==> src/rtl/pipelined_memory_interface.sv <==
// Load/store front end for the shared memory bus: registered command stage,
// in-order tracking of outstanding reads, and misalignment detection.
module pipelined_memory_interface #(
  parameter int unsigned ADDR_WIDTH      = 32,
  parameter int unsigned MAX_OUTSTANDING = 2
) (
  input  logic                  clock,
  input  logic                  reset,
  input  logic                  req_valid,
  output logic                  req_ready,
  input  logic                  req_write,
  input  logic [2:0]            req_format,
  input  logic [ADDR_WIDTH-1:0] req_address,
  input  logic [31:0]           req_write_data,
  output logic                  rsp_valid,
  output logic [31:0]           rsp_read_data,
  output logic                  rsp_error,
  output logic [ADDR_WIDTH-1:0] bus_address,
  output logic                  bus_read_enable,
  output logic                  bus_write_enable,
  output logic [3:0]            bus_byte_enable,
  output logic [31:0]           bus_write_data,
  input  logic                  bus_wait_req,
  input  logic                  bus_valid,
  input  logic [31:0]           bus_read_data
);

  localparam int unsigned PtrW = (MAX_OUTSTANDING > 1) ? $clog2(MAX_OUTSTANDING) : 1;
  localparam int unsigned CntW = $clog2(MAX_OUTSTANDING + 1);

  typedef struct packed {
    logic [2:0] fmt;
    logic [1:0] off;
  } track_t;

  logic [ADDR_WIDTH-1:0] bus_address_q, bus_address_d;
  logic                  bus_read_enable_q, bus_read_enable_d;
  logic                  bus_write_enable_q, bus_write_enable_d;
  logic [3:0]            bus_byte_enable_q, bus_byte_enable_d;
  logic [31:0]           bus_write_data_q, bus_write_data_d;
  logic                  rsp_valid_q, rsp_valid_d;
  logic [31:0]           rsp_read_data_q, rsp_read_data_d;
  logic                  rsp_error_q, rsp_error_d;
  logic                  resp_pending_q, resp_pending_d;
  track_t                fifo_q [MAX_OUTSTANDING];
  track_t                fifo_d [MAX_OUTSTANDING];
  logic [PtrW-1:0]       wr_ptr_q, wr_ptr_d, rd_ptr_q, rd_ptr_d;
  logic [CntW-1:0]       cnt_q, cnt_d;

  logic [1:0]  off;
  logic        misaligned, load_aligned, cmd_active, fifo_empty, fifo_has_room;
  logic        accept, push, pop;
  logic [3:0]  lane_be;
  logic [31:0] lane_wdata, shifted, load_data;
  track_t      head;

  function automatic logic [PtrW-1:0] ptr_inc(input logic [PtrW-1:0] p);
    return (p == PtrW'(MAX_OUTSTANDING - 1)) ? '0 : p + 1'b1;
  endfunction

  assign off           = req_address[1:0];
  assign misaligned    = (req_format[1:0] == 2'b01 && off[0]) || (req_format[1] && off != 2'b00);
  assign load_aligned  = !req_write && !misaligned;
  assign cmd_active    = bus_read_enable_q || bus_write_enable_q;
  assign fifo_empty    = (cnt_q == '0);
  assign fifo_has_room = (cnt_q < CntW'(MAX_OUTSTANDING));

  // Stores and errors wait for an idle pipe so their responses stay in order.
  assign req_ready = (!cmd_active || !bus_wait_req) && fifo_has_room &&
                     (load_aligned || (fifo_empty && !cmd_active && !resp_pending_q));

  assign accept = req_valid && req_ready;
  assign push   = accept && load_aligned;
  assign pop    = bus_valid && !fifo_empty;
  assign head   = fifo_q[rd_ptr_q];

  always_comb begin
    lane_be    = 4'b1111;
    lane_wdata = req_write_data << {off, 3'b000};
    case (req_format[1:0])
      2'b00:   lane_be = 4'b0001 << off;
      2'b01:   lane_be = 4'b0011 << off;
      default: lane_be = 4'b1111;
    endcase
  end

  always_comb begin
    shifted   = bus_read_data >> {head.off, 3'b000};
    load_data = shifted;
    case (head.fmt[1:0])
      2'b00:   load_data = {{24{!head.fmt[2] && shifted[7]}}, shifted[7:0]};
      2'b01:   load_data = {{16{!head.fmt[2] && shifted[15]}}, shifted[15:0]};
      default: load_data = shifted;
    endcase
  end

  always_comb begin
    bus_address_d      = bus_address_q;
    bus_read_enable_d  = bus_read_enable_q;
    bus_write_enable_d = bus_write_enable_q;
    bus_byte_enable_d  = bus_byte_enable_q;
    bus_write_data_d   = bus_write_data_q;
    if (cmd_active && !bus_wait_req) begin
      bus_address_d      = '0;
      bus_read_enable_d  = 1'b0;
      bus_write_enable_d = 1'b0;
      bus_byte_enable_d  = '0;
      bus_write_data_d   = '0;
    end
    if (accept && !misaligned) begin
      bus_address_d      = {req_address[ADDR_WIDTH-1:2], 2'b00};
      bus_read_enable_d  = !req_write;
      bus_write_enable_d = req_write;
      bus_byte_enable_d  = lane_be;
      bus_write_data_d   = lane_wdata;
    end

    rsp_valid_d     = 1'b0;
    rsp_read_data_d = '0;
    rsp_error_d     = 1'b0;
    resp_pending_d  = 1'b0;
    if (accept && misaligned) begin
      rsp_valid_d    = 1'b1;
      rsp_error_d    = 1'b1;
      resp_pending_d = 1'b1;
    end
    if (bus_write_enable_q && !bus_wait_req) begin
      rsp_valid_d    = 1'b1;
      resp_pending_d = 1'b1;
    end
    if (pop) begin
      rsp_valid_d     = 1'b1;
      rsp_read_data_d = load_data;
    end

    fifo_d   = fifo_q;
    wr_ptr_d = wr_ptr_q;
    rd_ptr_d = rd_ptr_q;
    cnt_d    = cnt_q;
    if (push) begin
      fifo_d[wr_ptr_q] = '{fmt: req_format, off: off};
      wr_ptr_d         = ptr_inc(wr_ptr_q);
    end
    if (pop) begin
      rd_ptr_d = ptr_inc(rd_ptr_q);
    end
    case ({push, pop})
      2'b10:   cnt_d = cnt_q + 1'b1;
      2'b01:   cnt_d = cnt_q - 1'b1;
      default: cnt_d = cnt_q;
    endcase
  end

  always_ff @(posedge clock) begin
    if (reset) begin
      bus_address_q      <= '0;
      bus_read_enable_q  <= 1'b0;
      bus_write_enable_q <= 1'b0;
      bus_byte_enable_q  <= '0;
      bus_write_data_q   <= '0;
      rsp_valid_q        <= 1'b0;
      rsp_read_data_q    <= '0;
      rsp_error_q        <= 1'b0;
      resp_pending_q     <= 1'b0;
      fifo_q             <= '{default: '0};
      wr_ptr_q           <= '0;
      rd_ptr_q           <= '0;
      cnt_q              <= '0;
    end else begin
      bus_address_q      <= bus_address_d;
      bus_read_enable_q  <= bus_read_enable_d;
      bus_write_enable_q <= bus_write_enable_d;
      bus_byte_enable_q  <= bus_byte_enable_d;
      bus_write_data_q   <= bus_write_data_d;
      rsp_valid_q        <= rsp_valid_d;
      rsp_read_data_q    <= rsp_read_data_d;
      rsp_error_q        <= rsp_error_d;
      resp_pending_q     <= resp_pending_d;
      fifo_q             <= fifo_d;
      wr_ptr_q           <= wr_ptr_d;
      rd_ptr_q           <= rd_ptr_d;
      cnt_q              <= cnt_d;
    end
  end

  assign bus_address      = bus_address_q;
  assign bus_read_enable  = bus_read_enable_q;
  assign bus_write_enable = bus_write_enable_q;
  assign bus_byte_enable  = bus_byte_enable_q;
  assign bus_write_data   = bus_write_data_q;
  assign rsp_valid        = rsp_valid_q;
  assign rsp_read_data    = rsp_read_data_q;
  assign rsp_error        = rsp_error_q;

endmodule

==> config.mk <==
export PLATFORM = asap7
export DESIGN_NAME = pipelined_memory_interface
export DESIGN_NICKNAME = d
export VERILOG_FILES = /design/src/rtl/pipelined_memory_interface.sv
export SDC_FILE = /design/constraint.sdc
export NUM_CORES = 1
export LEC_CHECK = 0
export BUFFER_PORTS_ARGS = -buffer_cell BUFx2_ASAP7_75t_R
export CORE_AREA = 1 1 15.6 18.7
export CORNER = BC
export DETAILED_ROUTE_END_ITERATION = 7
export DIE_AREA = 0 0 16.6 19.7
export GPL_TIMING_DRIVEN = 0
export PLACE_DENSITY = 0.6
export SLEW_MARGIN = 30
export SYNTH_ARGS = -nofsm -noshare
export SYNTH_HDL_FRONTEND = slang
export SYNTH_SLANG_ARGS = --single-unit
==> constraint.sdc <==
# times in ps, capacitances in fF
create_clock -name clock -period 200 [get_ports clock]
set_input_delay 30 -clock clock [delete_from_list [all_inputs] [get_ports clock]]
set_output_delay 30 -clock clock [all_outputs]
set_load 10 [all_outputs]
==> asap7_excerpts/config.mk <==
# Some lines of asap7/config.mk
# The design's config.mk overrides what is set with ?=.
export DONT_USE_CELLS          = *x1p*_ASAP7* *xp*_ASAP7*
export DONT_USE_CELLS          += SDF* ICG*
export MIN_ROUTING_LAYER       ?= M2
export MIN_CLK_ROUTING_LAYER   ?= M4
export MAX_ROUTING_LAYER       ?= M7
==> asap7_excerpts/tech.lef <==
# Some lines of asap7/lef/asap7_tech_1x_201209.lef
LAYER M2
  TYPE ROUTING ;
  DIRECTION HORIZONTAL ;
  WIDTH 0.018 ;
  PITCH 0.045 0.036 ;
END M2
LAYER M3
  TYPE ROUTING ;
  DIRECTION VERTICAL ;
  PITCH 0.036 ;
  WIDTH 0.018 ;
END M3
LAYER M4
  TYPE ROUTING ;
  DIRECTION HORIZONTAL ;
  PITCH 0.048 ;
  WIDTH 0.024 ;
END M4
LAYER M5
  TYPE ROUTING ;
  DIRECTION VERTICAL ;
  PITCH 0.048 ;
  WIDTH 0.024 ;
END M5
LAYER M6
  TYPE ROUTING ;
  DIRECTION HORIZONTAL ;
  PITCH 0.064 ;
  WIDTH 0.032 ;
END M6
LAYER M7
  TYPE ROUTING ;
  DIRECTION VERTICAL ;
  PITCH 0.064 ;
  WIDTH 0.032 ;
  TYPE ROUTING ;
  DIRECTION VERTICAL ;
END M7
# Some lines of asap7/lef/asap7sc7p5t_28_R_1x_220121a.lef
SITE asap7sc7p5t
  CLASS CORE ;
  SIZE 0.054 BY 0.270 ;
END asap7sc7p5t
==> asap7_excerpts/setRC.tcl <==
# Some lines of asap7/setRC.tcl
# kohm/um and fF/um, for estimates until the routed wires are extracted.
set_layer_rc -layer M2 -resistance 4.62311E-02 -capacitance 1.84542E-01
set_layer_rc -layer M3 -resistance 3.63251E-02 -capacitance 1.53955E-01
set_layer_rc -layer M4 -resistance 2.03083E-02 -capacitance 1.89434E-01
set_layer_rc -layer M5 -resistance 1.93005E-02 -capacitance 1.71593E-01
set_layer_rc -layer M6 -resistance 1.18619E-02 -capacitance 1.76146E-01
set_layer_rc -layer M7 -resistance 1.25311E-02 -capacitance 1.47030E-01
set_wire_rc -signal -resistance 3.23151E-02 -capacitance 1.73323E-01
set_wire_rc -clock -resistance 5.13971E-02 -capacitance 1.44549E-01
==> asap7_excerpts/cells.lib <==
/* Excerpt of the cell library that the flow read, with its values unchanged. Cells: for some kinds
   of gate, the type with the most instances after synthesis of run 1. Some cells of the worst setup
   path after layout of run 1 are included. Some of that path's arcs have their delay table, with
   only the index points near the path's slews and loads. Where several tables fit an arc's edges,
   the slowest sets its delay; tables that set no delay on this path are left out. The other tables
   are samples, cut to their first index points. All files have the units and conditions of the
   first. Everything else is left out. */
/* asap7/lib/NLDM/asap7sc7p5t_INVBUF_RVT_FF_nldm_220122.lib.gz */
library (asap7sc7p5t_INVBUF_RVT_FF_nldm_211120) {
  delay_model : table_lookup;
  capacitive_load_unit (1,ff);
  leakage_power_unit : "1pW";
  time_unit : "1ps";
  voltage_unit : "1V";
  nom_temperature : 0;
  nom_voltage : 0.77;
  operating_conditions (PVT_0P77V_0C) {
    process : 1;
    temperature : 0;
    voltage : 0.77;
  }
  lu_table_template (delay_template_7x7_x1) {
    variable_1 : input_net_transition;
    variable_2 : total_output_net_capacitance;
  }
  cell (BUFx6f_ASAP7_75t_R) {
    area : 0.1458;
    pin (Y) {
      direction : output;
      function : "A";
      timing () {
        related_pin : "A";
        timing_sense : positive_unate;
        timing_type : combinational;
        cell_rise (delay_template_7x7_x1) {
          index_1 ("10, 20, 40");
          index_2 ("5.76, 11.52");
          values ( \
            "14.4453, 17.3573", \
            "17.0001, 19.9247", \
            "20.5212, 23.5191" \
          );
        }
      }
    }
    pin (A) {
      direction : input;
      capacitance : 1.33316;
    }
  }
  cell (INVx1_ASAP7_75t_R) {
    area : 0.04374;
    leakage_power () {
      value : 32.6162;
    }
    pin (Y) {
      direction : output;
      function : "!A";
    }
    pin (A) {
      direction : input;
      capacitance : 0.683716;
    }
  }
  cell (INVx2_ASAP7_75t_R) {
    area : 0.05832;
    pin (Y) {
      direction : output;
      function : "!A";
      timing () {
        related_pin : "A";
        timing_sense : negative_unate;
        timing_type : combinational;
        cell_fall (delay_template_7x7_x1) {
          index_1 ("10, 20");
          index_2 ("1.44, 2.88");
          values ( \
            "5.5889, 7.70026", \
            "7.02784, 9.84565" \
          );
        }
      }
    }
    pin (A) {
      direction : input;
      capacitance : 1.32045;
    }
  }
}
/* asap7/lib/NLDM/asap7sc7p5t_OA_RVT_FF_nldm_211120.lib.gz */
library (asap7sc7p5t_OA_RVT_FF_nldm_211120) {
  lu_table_template (delay_template_7x7_x1) {
    variable_1 : input_net_transition;
    variable_2 : total_output_net_capacitance;
  }
  cell (OA21x2_ASAP7_75t_R) {
    area : 0.10206;
    leakage_power () {
      value : 118.393;
    }
    pin (Y) {
      direction : output;
      function : "(A1 * B) + (A2 * B)";
    }
    pin (A1) {
      direction : input;
      capacitance : 0.618357;
    }
    pin (A2) {
      direction : input;
      capacitance : 0.64849;
    }
    pin (B) {
      direction : input;
      capacitance : 0.636321;
    }
  }
  cell (OAI21x1_ASAP7_75t_R) {
    area : 0.11664;
    pin (Y) {
      direction : output;
      function : "(!A1 * !A2) + (!B)";
      timing () {
        related_pin : "B";
        timing_sense : negative_unate;
        timing_type : combinational;
        when : "(!A1 * A2)";
        cell_rise (delay_template_7x7_x1) {
          index_1 ("5, 10, 20");
          index_2 ("0.72, 1.44, 2.88");
          values ( \
            "4.5153, 5.54415, 7.57303", \
            "5.77036, 7.0775, 9.24196", \
            "7.50921, 9.28714, 12.1151" \
          );
        }
      }
    }
    pin (A1) {
      direction : input;
      capacitance : 1.23921;
    }
    pin (A2) {
      direction : input;
      capacitance : 1.07892;
    }
    pin (B) {
      direction : input;
      capacitance : 1.37889;
    }
  }
}
/* asap7/lib/NLDM/asap7sc7p5t_SIMPLE_RVT_FF_nldm_211120.lib.gz */
library (asap7sc7p5t_SIMPLE_RVT_FF_nldm_250407) {
  lu_table_template (delay_template_7x7) {
    variable_1 : input_net_transition;
    variable_2 : total_output_net_capacitance;
  }
  cell (AND2x2_ASAP7_75t_R) {
    area : 0.08748;
    cell_leakage_power : 91.3895;
    leakage_power () {
      value : 91.3895;
    }
    pin (Y) {
      direction : output;
      function : "(A * B)";
    }
    pin (A) {
      direction : input;
      capacitance : 0.565527;
    }
    pin (B) {
      direction : input;
      capacitance : 0.577011;
    }
  }
  cell (AND3x1_ASAP7_75t_R) {
    area : 0.08748;
    pin (Y) {
      direction : output;
      function : "(A * B * C)";
      timing () {
        related_pin : "B";
        timing_sense : positive_unate;
        timing_type : combinational;
        cell_rise (delay_template_7x7) {
          index_1 ("5, 10, 20");
          index_2 ("1.44, 2.88");
          values ( \
            "19.377, 23.8259", \
            "20.3156, 24.7689", \
            "22.1907, 26.653" \
          );
        }
      }
    }
    pin (A) {
      direction : input;
      capacitance : 0.653322;
    }
    pin (B) {
      direction : input;
      capacitance : 0.612447;
    }
    pin (C) {
      direction : input;
      capacitance : 0.645417;
    }
  }
  cell (AND5x2_ASAP7_75t_R) {
    area : 0.2916;
    pin (Y) {
      direction : output;
      function : "(A * B * C * D * E)";
      timing () {
        related_pin : "C";
        timing_sense : positive_unate;
        timing_type : combinational;
        cell_rise (delay_template_7x7) {
          index_1 ("10, 20");
          index_2 ("5.76, 11.52, 23.04");
          values ( \
            "35.4677, 44.536, 60.7113", \
            "37.1542, 46.2272, 62.4061" \
          );
        }
      }
    }
    pin (A) {
      direction : input;
      capacitance : 1.08663;
    }
    pin (B) {
      direction : input;
      capacitance : 1.0386;
    }
    pin (C) {
      direction : input;
      capacitance : 1.07039;
    }
    pin (D) {
      direction : input;
      capacitance : 1.03709;
    }
    pin (E) {
      direction : input;
      capacitance : 1.02537;
    }
  }
}
/* asap7/lib/NLDM/asap7sc7p5t_SEQ_RVT_FF_nldm_220123.lib */
library (asap7sc7p5t_SEQ_RVT_FF_nldm_220123) {
  lu_table_template (delay_template_7x7) {
    variable_1 : input_net_transition;
    variable_2 : total_output_net_capacitance;
  }
  power_lut_template (passive_power_template_7x1) {
    variable_1 : input_transition_time;
  }
  cell (DFFHQNx1_ASAP7_75t_R) {
    area : 0.2916;
    leakage_power () {
      value : 150.698;
    }
    pin (QN) {
      direction : output;
      function : "IQN";
    }
    pin (CLK) {
      direction : input;
      capacitance : 0.52201;
      internal_power () {
        when : "(!D * !QN)";
        fall_power (passive_power_template_7x1) {
          index_1 ("5, 10, 20");
          values ( \
            "0.729938, 0.724046, 0.718802" \
          );
        }
      }
    }
    pin (D) {
      direction : input;
      capacitance : 0.62135;
    }
    ff (IQN,IQNN) {
      clocked_on : "CLK";
      next_state : "!D";
    }
  }
  cell (DFFHQNx2_ASAP7_75t_R) {
    area : 0.30618;
    pin (QN) {
      direction : output;
      function : "IQN";
      timing () {
        related_pin : "CLK";
        timing_sense : non_unate;
        timing_type : rising_edge;
        cell_rise (delay_template_7x7) {
          index_1 ("5, 10, 20");
          index_2 ("1.44, 2.88");
          values ( \
            "39.372, 43.2268", \
            "40.9389, 44.7913", \
            "43.5267, 47.3786" \
          );
        }
      }
    }
    pin (CLK) {
      direction : input;
      capacitance : 0.521959;
    }
    pin (D) {
      direction : input;
      capacitance : 0.621553;
    }
    ff (IQN,IQNN) {
      clocked_on : "CLK";
      next_state : "!D";
    }
  }
}
# Word level (Yosys, flattened, before mapping)
# Index checks and enable logic that the tools add are counted.
op_classes:
  addsub: 4
  magnitude_cmp: 4
  n_eq_ne: 4
  n_shift: 4
  muxes: 23
  bitwise_logic: 3
  n_reduce_logical: 35
ops:
  columns: ["op", "n"]
  rows:
  - ["2-to-1 mux 32 bit", 4]
  - ["one-hot mux 32 bit (2 select lines)", 1]
  - ["<< shifter 32 x 5 -> 32 bit", 1]
  - ["right shift 32 x 5 -> 32 bit", 1]
  - ["2-to-1 mux 5 bit", 4]
  - ["logical AND 1 bit", 17]
  - ["bitwise mux 10 bit", 1]
  - ["2-to-1 mux 1 bit", 8]
  - ["2-to-1 mux 4 bit", 2]
  - ["one-hot mux 4 bit (2 select lines)", 1]
  - ["logical NOT 1 bit", 7]
  - ["== test 2 x 1 -> 1 bit, second input constant", 3]
  - ["logical NOT 2 bit", 3]
  - ["nonzero test 2 bit", 3]
  - ["demux 5 bit (select 1 bit)", 1]
  - ["greater-or-equal comparator 2 bit, second input constant", 2]
  - ["logical OR 1 bit", 4]
  - ["NOT 1 -> 2 bit", 2]
  - ["one-hot mux 2 bit (2 select lines)", 1]
  - ["<< shifter 1 x 2 -> 4 bit, first input constant", 1]
  - ["<< shifter 2 x 2 -> 4 bit, first input constant", 1]
  - ["adder 1 bit, second input constant", 2]
  - ["adder 2 x 1 -> 2 bit, second input constant", 1]
  - ["== test 2 bit, second input constant", 1]
  - ["5 further kinds", 5]
word_totals:
  reg_bits: 117
  in_bits: 105
  output_inout_bits: 105
  elab_cells: 93

# Logic depth before layout (Yosys ltp)
# Gate-level depths: netlist of run 1.
depth:
  ltp_word: 12
  mapped_depth: 8
  depth_no_buf: 6

# Worst setup path after synthesis of run 1
# Ideal clock, no wire load.
synth_timing:
  kind: "register to register"
  from: "register cnt_q[0]"
  to: "register bus_byte_enable_q[0] (netlist: bus_byte_enable[0])"
  setup_time_ps: 14.9
  t_arrival_ps: 197.1
  required_time_ps: 185.1
  slack_ps: -12.0
  path_stages_with_launch: 8
  path_cell_list: "DFFHQNx1 -> AND5x2 -> NOR2x2 -> OR4x2 -> BUFx4f -> NOR2x2 -> AO21x1 -> AND2x4"
synth_between:
  elab_chain_cells: 8
  elab_cells_between_ends: 11
  cone_classes: "order compare: 1; mux: 1; reduce/logical: 9"
synth_lines:
  columns: ["item", "line", "source"]
  rows:
  - ["start: declaration", "48", "logic [CntW-1:0] cnt_q, cnt_d;"]
  - ["start signal: assignment", "182", "cnt_q <= cnt_d;"]
  - ["logical NOT 2 bit", "65", "assign fifo_empty = (cnt_q == '0);"]
  - ["logical AND 1 bit (2 in a row)", "70", "(load_aligned || (fifo_empty && !cmd_active && !resp_pending_q));"]
  - ["logical OR 1 bit", "70", null]
  - ["logical AND 1 bit *", "69", "assign req_ready = (!cmd_active || !bus_wait_req) && fifo_has_room &&"]
  - ["logical AND 1 bit *", "72", "assign accept = req_valid && req_ready;"]
  - ["logical AND 1 bit *", "110", "if (accept && !misaligned) begin"]
  - ["2-to-1 mux 4 bit or nonzero test 2 bit (tied branches)", null, null]
  - ["end signal: assignment", "173", "bus_byte_enable_q <= bus_byte_enable_d;"]
  - ["end: declaration", "39", "logic [3:0] bus_byte_enable_q, bus_byte_enable_d;"]
# Mark *: on every way between the ends. The rest lies on a longest branch, timed or not.
# A chain may end at the register's enable or synchronous reset.

# Worst setup path in the final report of run 1
layout_timing:
  from: "register cnt_q[1]"
  to: "output port req_ready"
layout_between:
  elab_chain_cells: 5
  elab_cells_between_ends: 7
  cone_classes: "order compare: 1; reduce/logical: 6"
layout_lines:
  columns: ["item", "line", "source"]
  rows:
  - ["logical NOT 2 bit", "65", null]
  - ["logical AND 1 bit (2 in a row)", "70", null]
  - ["logical OR 1 bit", "70", null]
  - ["logical AND 1 bit *", "69", null]
  - ["end: declaration", "10", "output logic req_ready,"]
# Marks and branches as above.

# Use of the excerpt's cells after synthesis of run 1
synth_cell_usage:
  columns: ["cell", "n", "area_um2"]
  rows:
  - ["DFFHQNx1", 117, 34.117]
  - ["INVx1", 117, 5.118]
  - ["AND2x2", 94, 8.223]
  - ["OA21x2", 54, 5.511]
  - ["AND3x1", 28, 2.449]
  - ["BUFx6f", 7, 1.021]
  - ["OAI21x1", 2, 0.233]
  - ["AND5x2", 1, 0.292]
  - ["other types (30)", 282, 30.356]
  - ["all cells", 702, 87.320]

# Worst setup path after layout of run 1, arc by arc
# Loads are pin plus wire capacitance. Wire resistance can move a delay away from a plain table lookup.
layout_path_start:
  kind: "register to output"
  launch_clk_at_ps: 61.0
layout_arcs:
  columns: ["cell", "pins", "edge_in_out", "input_wire_delay_ps", "in_slew_ps", "output_load_fF", "cell_delay_ps"]
  rows:
  - ["DFFHQNx2", "CLK->QN", "rise->rise", 0.0, 10.3, 2.05, 42.6]
  - ["AND5x2", "C->Y", "rise->rise", 0.2, 17.2, 3.20, 32.5]
  - ["INVx2", "A->Y", "rise->fall", 0.4, 17.2, 1.45, 6.6]
  - ["OAI21x1", "B->Y", "fall->rise", 0.1, 7.8, 0.74, 5.2]
  - ["AND3x1", "B->Y", "rise->rise", 0.1, 12.4, 1.55, 21.0]
  - ["BUFx6f", "A->Y", "rise->rise", 0.2, 14.0, 10.85, 16.9]
layout_capture:
  t_arrival_ps: 189.1
  required_time_ps: 170.0
  slack_ps: -19.1

==> impl_summary.md, run 1 <==
Worst setup path
The setup slack of the worst register-to-register path is -19 ps. The largest stage delay on the critical path is 43 ps. The reg-to-reg critical path startpoint is cnt_q[1]. Data on the critical path arrives at its endpoint at between 150 and 200 ps.

The most critical setup path has its startpoint at cnt_q[1]. Of all nets on the critical path, the largest fanout is 2. The largest individual stage delay along the critical path comes from the cell DFFHQNx2.

The required time reported for the critical path endpoint is 170 ps. The worst setup path is launched from a register. The worst setup path is captured at an output port. The worst register-to-register path has a depth of 9.

Traced cell by cell, the critical path runs through AND5x2 -> INVx2 -> OAI21x1 -> AND3x1 -> BUFx6f. Counting buffers and inverters, the worst setup path is 5 cells deep. By startpoint and endpoint, the worst setup path is classified as register to output port. The critical path contains buffers and inverters numbering 2 combined. In this design, the largest share of critical-path delay is due to simple AND/OR/NAND/NOR gates.

Clocking
Counting every sink on the clock net gives 117. Clock-pin slew was measured on the worst setup and hold paths at ~12 ps. The number of buffers created by CTS is 17.

The CTS H-tree depth is 4. The TritonCTS clock tree is done. The root buffer cell is BUFx4.

The latest clock arrival within the worst-skew pair is 62 ps. The maximum clock path buffer count is 2.

Floorplanning
Measured along the x axis, the die boundary spans 16.60 um. The die area is between 300 and 400 sq um. The starting density of the core is about a third. The row count is 65. The area of the core region is around 250 sq um.

The die is 19.70 um tall. The boundary pin count is 210.

Flow run
The count of maximum capacitance violations is 0.

Synth
The sequential area share after synthesis is 39.07%. The mean instance size in the synthesized netlist is 0.1244 sq um. The cell count after synthesis is 702. The async set or reset register ratio after synthesis is 0%. After synthesis the netlist holds a flip-flop and latch count of 117. The netlist area before placement is 87.32 sq um.

For this run, the number of Yosys warnings is 1. In the synthesized netlist the dominant register cell turns out to be DFFHQNx1. The number of different library cells used by synthesis comes to 38.

Route
Signal routing reaches up to M5. Dividing the detail-routed wire length by the instance count gives 1.928 um. The number of DRC violations after detailed routing is 0.

In the detailed route, the total length drawn on M4 is roughly 210 um. After detailed routing, the wire length on M2 is 891 um. The number of vias after detailed routing is 7228. The total length of routed wires is 2321 um.

The length of the first detailed-routing pass in iterations is 3. The M3 layer wire length in the routed design is 1112 um. In the routed layout, each cell is associated on average with a via count of 6.003. The post-detailed-route count of antenna-violating nets is 0. The initial detailed-routing violation count is around 120.

Timing
The count of endpoints failing setup in the final report is 72. The worst path uses 109.5% of the clock period. The setup slack after layout is -19.06 ps. Based on the critical path, the design can be clocked at up to 4.565 GHz. The count of pins over their slew limit is 0.

For the pin with the worst max-slew slack, the measured transition is 49.41 ps. The worst slew margin relative to its limit is 84.56%. The worst clock skew on the final layout is 4.056 ps. Subtracting the final worst setup slack from the clock period gives roughly 220 ps. The worst hold margin is 0.6483 ps.

The final hold violation count is 0. Setup repair after global routing could not meet its margin everywhere.

Finish
Compared with the post-synthesis result, the final layout area differs by 42.36%. The most common library cell in the layout ignoring fill and taps is BUFx2. The number of diodes is 0.

The top cell types in the final layout, fill and taps aside, are BUFx2 (332), INVx1 (115), DFFHQNx1 (115). The fraction of final layout cells sized beyond drive strength 1 is 58.38%. The post-route cell area is 124.3 sq um. Measured on the finished design, the core utilization comes to about half.

For this run, the post-layout net count is 1168.

Global route
The first-pass GRT wire length is 3563 um. The largest net degree at the start of global routing is 17. The total routing resource utilization after global routing is about 8.5%. The total congestion overflow is 0.

The via count of the first global-routing pass was between 7000 and 8000.

Worst hold path
The class of the tightest hold or removal check is input pin to register. The origin of the worst min-delay path is req_write_data[13]. Counting instances, the worst hold path has a depth of 4.

Placed design
At the end of routability-driven placement, the weighted congestion stood at 0.5574. The placed wire-length estimate after detailed placement is 1729 um. The count of port buffers added during placement is 206. Summing all placed instances gives a cell area of roughly 110 sq um.

Pwr
Dividing total power by cell area gives a power density of 24430 mW/mm^2. IR analysis of the VDD net gives a maximum drop of 0.006528 V. The total power is 3.037 mW. The static leakage is 87.45 nW.

Status
The flow ran to the end, but the final reports show violations. The checks that failed: negative setup slack.
==> through the flow <==
stage / setup WS [ps] / TNS (ps) / cells
2_1_floorplan: -6.910 / -232.5 / 703
3_3_place_gp: -19.50 / -1167 / 1039
3_5_place_dp: -19.71 / -1182 / 1039
4_1_cts: -21.21 / -729.7 / 1181
5_1_grt: -26.20 / -932.5 / 1204
6_report: -19.06 / -490.4 / 1204
==> cell families (layout without fill, tap and decap cells) <==
family	count (synthesis)	in the layout	share of synthesized area, %
AND/OR/NAND/NOR	217	220	22.88
AO/OA/AOI/OAI	200	200	26.53
buffers and inverters	164	532	10.92
flip-flops	117	117	39.07
XOR/XNOR	3	3	0.5510
other	1	2	0.05009
==> cells in the mapped netlist (2+ instances only) <==
library cell    n  share of area, %
NAND2x1        25               2.5
AO211x2         2              0.53
AOI22x1        39               6.5
INVx1         117               5.9
BUFx3           4              0.40
OR3x1          13               1.3
BUFx2          33               2.8
OAI21x1         2              0.27
AND3x1         28               2.8
AO21x1         39               3.9
AO32x1          5              0.67
AO22x1          8               1.2
AND2x4          3              0.50
NOR2x2          2              0.33
AND2x2         94               9.4
BUFx12f         2              0.60
AOI21x1        11               1.5
XNOR2x2         3              0.55
DFFHQNx1      117                39
OR2x2           2              0.20
OAI22x1         9               1.5
NOR2x1         41               4.1
OA211x2        29               3.9
BUFx6f          7               1.2
OA21x2         54               6.3
==> worst paths after layout <==
path	endpoint
max	req_ready
min reg2reg	bus_write_data[0]
min	bus_write_data[13]
max reg2reg	bus_write_data[23]
==> area by class of cell <==
type	instances	area [sq um]
Sequential cell	117	34.15
Buffer	45	5.147
Clock buffer	25	4.928
Inverter	117	5.147
Timing Repair Buffer	340	26.33
Tap cell	130	3.791
Clock inverter	5	0.3937
Fill cell	1340	130.6
Multi-Input combinational cell	423	44.34
Tie cell	2	0.08748
==> routing by layer <==
metal  vias to the layer above  global-route usage, %
M1                        3023                      -
M2                        3705                  17.53
M3                         396                  17.17
M4                         104                  3.986
M5                           0                  2.862
M6                           0                      0
M7                           -                      0
==> flip-flops by register name, summed over array words and instances, names as in the netlist <==
signal / cells
rd_ptr_q: 1
fifo_q: 10
rsp_error: 1
bus_read_enable: 1
rsp_read_data: 32
rsp_valid: 1
bus_byte_enable: 4
cnt_q: 2
resp_pending_q: 1
wr_ptr_q: 1
bus_address: 30
bus_write_data: 32
bus_write_enable: 1
==> report_power, final <==
group	internal, mW	switching [mW]	leakage (nW)	total (mW)
logic	0.463	0.515	63.2	0.978
clock network	0.694	0.388	4.93	1.08
registers	0.959	0.0179	19.3	0.977
total	2.12	0.921	87.5	3.04
==> tightest hold or removal path, cell delays in order <==
cell and delay [ps]:
BUFx2 12, AOI21x1 12, OAI22x1 7, AND2x2 14
==> timing repair <==
| action | in CTS | in global routing |
|---|---|---|
| cloned | 0 | 9 |
| setup buffers | 13 | 14 |
| resized for setup | 15 | 32 |
| pin swaps | 5 | 34 |
| hold buffers | 101 | 0 |
| setup endpoints to repair | 95 | 98 |
| endpoints found under the hold margin | 63 | 0 |
Note: power is estimated with default switching activity, not from simulation.
==> run 2, diff against run 1 <==
PLACE_DENSITY = 0.58   (was 0.6)
clock period = 240 ps   (was 200 ps; I/O delays follow)
==> run 2 against run 1 <==
  * The flow now finishes without violations
  * Utilization fell by 2.5 points
  * Sequential power fell by 17%
  * Sequential share of layout area grew 1.5 points
  * Critical path depth is the same
==> impl_summary.md, run 2 (synthesis gave the netlist of run 1 again) <==
Status
The run finished with clean final reports.

Flow run
The count of maximum capacitance violations is 0 (unchanged).

Floorplanning
The die area was 327.0 sq um (unchanged). The area of the core region is 254.9 sq um (unchanged). The boundary pin count came to 210 (unchanged).

The row count is 65 (unchanged). The horizontal die dimension came to 16.60 um (unchanged). The starting density of the core is 34.25% (unchanged). The die outline height was 19.70 um (unchanged).

Finish
The library cell used most frequently in the layout, excluding fill and tap cells, is BUFx2. The fraction of final layout cells sized beyond drive strength 1 is 55.61% (-2.8 points). The number of diodes is 0 (unchanged). In the layout the commonest cells are BUFx2 (317), INVx1 (117), DFFHQNx1 (114). The final layout net count is 1117 (-4.4%). The final design utilization was 46.26% (-2.5 points).

The post-route non-filler standard cell count is 1155 (-4.1%). Compared with the post-synthesis result, the final layout area differs by 35.06%. The post-route cell area is 117.9 sq um (-5.1%).

Timing
The final hold violation count is 0 (unchanged). The count of pins over their slew limit is 0 (unchanged). The post-route setup TNS is 0 ps (+490.4 ps). The worst path needs 227.3 ps of the cycle, external delays included. Timing would allow up to 4.400 GHz. The worst-margin pin slew was 49.40 ps (-0.01175 ps). The count of endpoints failing setup in the final report is 0 (-100%). The worst clock skew on the final layout is 3.794 ps (-0.2622 ps).

The final clock period utilization by the worst path is 94.71%. The setup slack after layout is 12.70 ps (+31.76 ps). The worst slew margin relative to its limit is 84.56% (about the same). Setup repair after global routing left no endpoint under its margin. The worst hold margin is 1.653 ps (+1.005 ps).

Worst setup path
For this design, the slowest cell found on the critical path is DFFHQNx2. The type of origin of the critical path is a register. The critical path goes through AND5x2 -> INVx1 -> OAI21x1 -> AND3x1 -> BUFx6f. The dominant delay contributor by cell family on the critical path is simple AND/OR/NAND/NOR gates.

The required time reported for the critical path endpoint was 204 ps (+34 ps). The largest stage delay on the critical path came to 43 ps (about the same). The sort of element at the end of the critical path is an output port. The class of the most critical setup path is register to output port. The combined buffer and inverter count along the critical path came to 2 (unchanged). The top fanout value on the critical path came to 2 (unchanged). The worst path arrival time was 191 ps (+2 ps).

Route
The total length of routed wires is 2265 um (-2.4%). The length of the first detailed-routing pass in iterations is 2 (-1). The post-detailed-route count of antenna-violating nets is 0 (unchanged). The via-per-instance ratio is 6.085 (+1.4%).

The routed wirelength normalized by instance count is 1.961 um (+1.7%). The initial detailed-routing violation count is 98 (-15%). The number of vias after detailed routing is 7028 (-2.8%). The number of DRC violations after detailed routing is 0 (unchanged).

Clocking
The total number of clock tree sinks was 117 (unchanged). The TritonCTS clock tree is done. The latest clock arrival within the worst-skew pair came to 62 ps (about the same). The number of buffers created by CTS was 17 (unchanged). The maximum clock path buffer count is 2 (unchanged). The post-CTS clock slew at the launch and capture registers of the worst setup and hold paths is 12 ps (about the same). The CTS H-tree depth is 4 (unchanged).

The root buffer cell is BUFx4.

Global route
The first-pass GRT wire length is 3494 um (-1.9%). The via count of the first global-routing pass came to 6743 (-5.3%). The largest net degree at the start of global routing is 17 (unchanged).

The total routing resource utilization after global routing came to 8.431% (-0.088 points). The total congestion overflow is 0 (unchanged).

Pwr
The power per standard cell area is 20670 mW/mm^2 (-15%). The largest vdd supply drop came to 0.005543 V (-15%). The static leakage was 80.04 nW (-8.5%).

The total power was 2.438 mW (-20%).

Worst hold path
The worst hold path belongs to the class input pin to register.

Placed design
The number of cells after detailed placement is 1039 (unchanged). The standard cell area after detailed placement is 106.2 sq um (-0.30%). The pre-CTS worst setup slack is 14.02 ps (+33.73 ps).

The count of port buffers added during placement is 206 (unchanged). The final weighted congestion in routability-driven placement is 0.6057 (+8.7%). The placed wire-length estimate after detailed placement is 1748 um (+1.1%).
[run 2: worst min-delay path: stages]
cell and delay [ps]:
BUFx2 10, BUFx2 15, AOI22x1 8, NOR2x1 6
[run 2: path summary, 6_finish.rpt]
path	startpoint	end	slack [ps]	cells after the start
max	cnt_q[1]	req_ready	13	5
min	req_write_data[3]	bus_write_data[3]	2	4
max reg2reg	cnt_q[1]	bus_write_data[20]	17	9
min reg2reg	bus_write_data[6]	bus_write_data[6]	46	3
[run 2: final cells by class]
cell class              instances  area (sq um)
multi-input cells             420         43.62
fillers                      1397         137.0
flip-flops and latches        117         34.16
clock inverters                11         1.064
inverters                     117         5.118
plain buffers                  47         4.418
tie cells                       2       0.08748
well taps                     130         3.791
repair buffers                290         21.29
clock buffers                  21         4.389
[run 2: timing repair]
item                                   in CTS  in global routing
hold buffers                               73                  6
setup buffers                               4                  1
endpoints found under the hold margin      42                  8
setup endpoints to repair                   1                  1
pin swaps                                   0                  1
gates resized for setup                     4                  2
[run 2: where the power goes]
group / internal (mW) / switching [mW] / total [mW] / leakage [nW]
Combinational: 0.310 / 0.404 / 0.714 / 55.7
Sequential: 0.799 / 0.0147 / 0.814 / 19.3
Clock: 0.547 / 0.363 / 0.910 / 5.04
[run 2: layer usage]
layer  wire [um]  track usage (%)  part of all wire (%)
M2           887            18.19                    39
M3          1056            16.34                    47
M4           224            3.963                   9.9
M5            96            2.738                   4.2
M6             0                0                     0
M7             0                0                     0
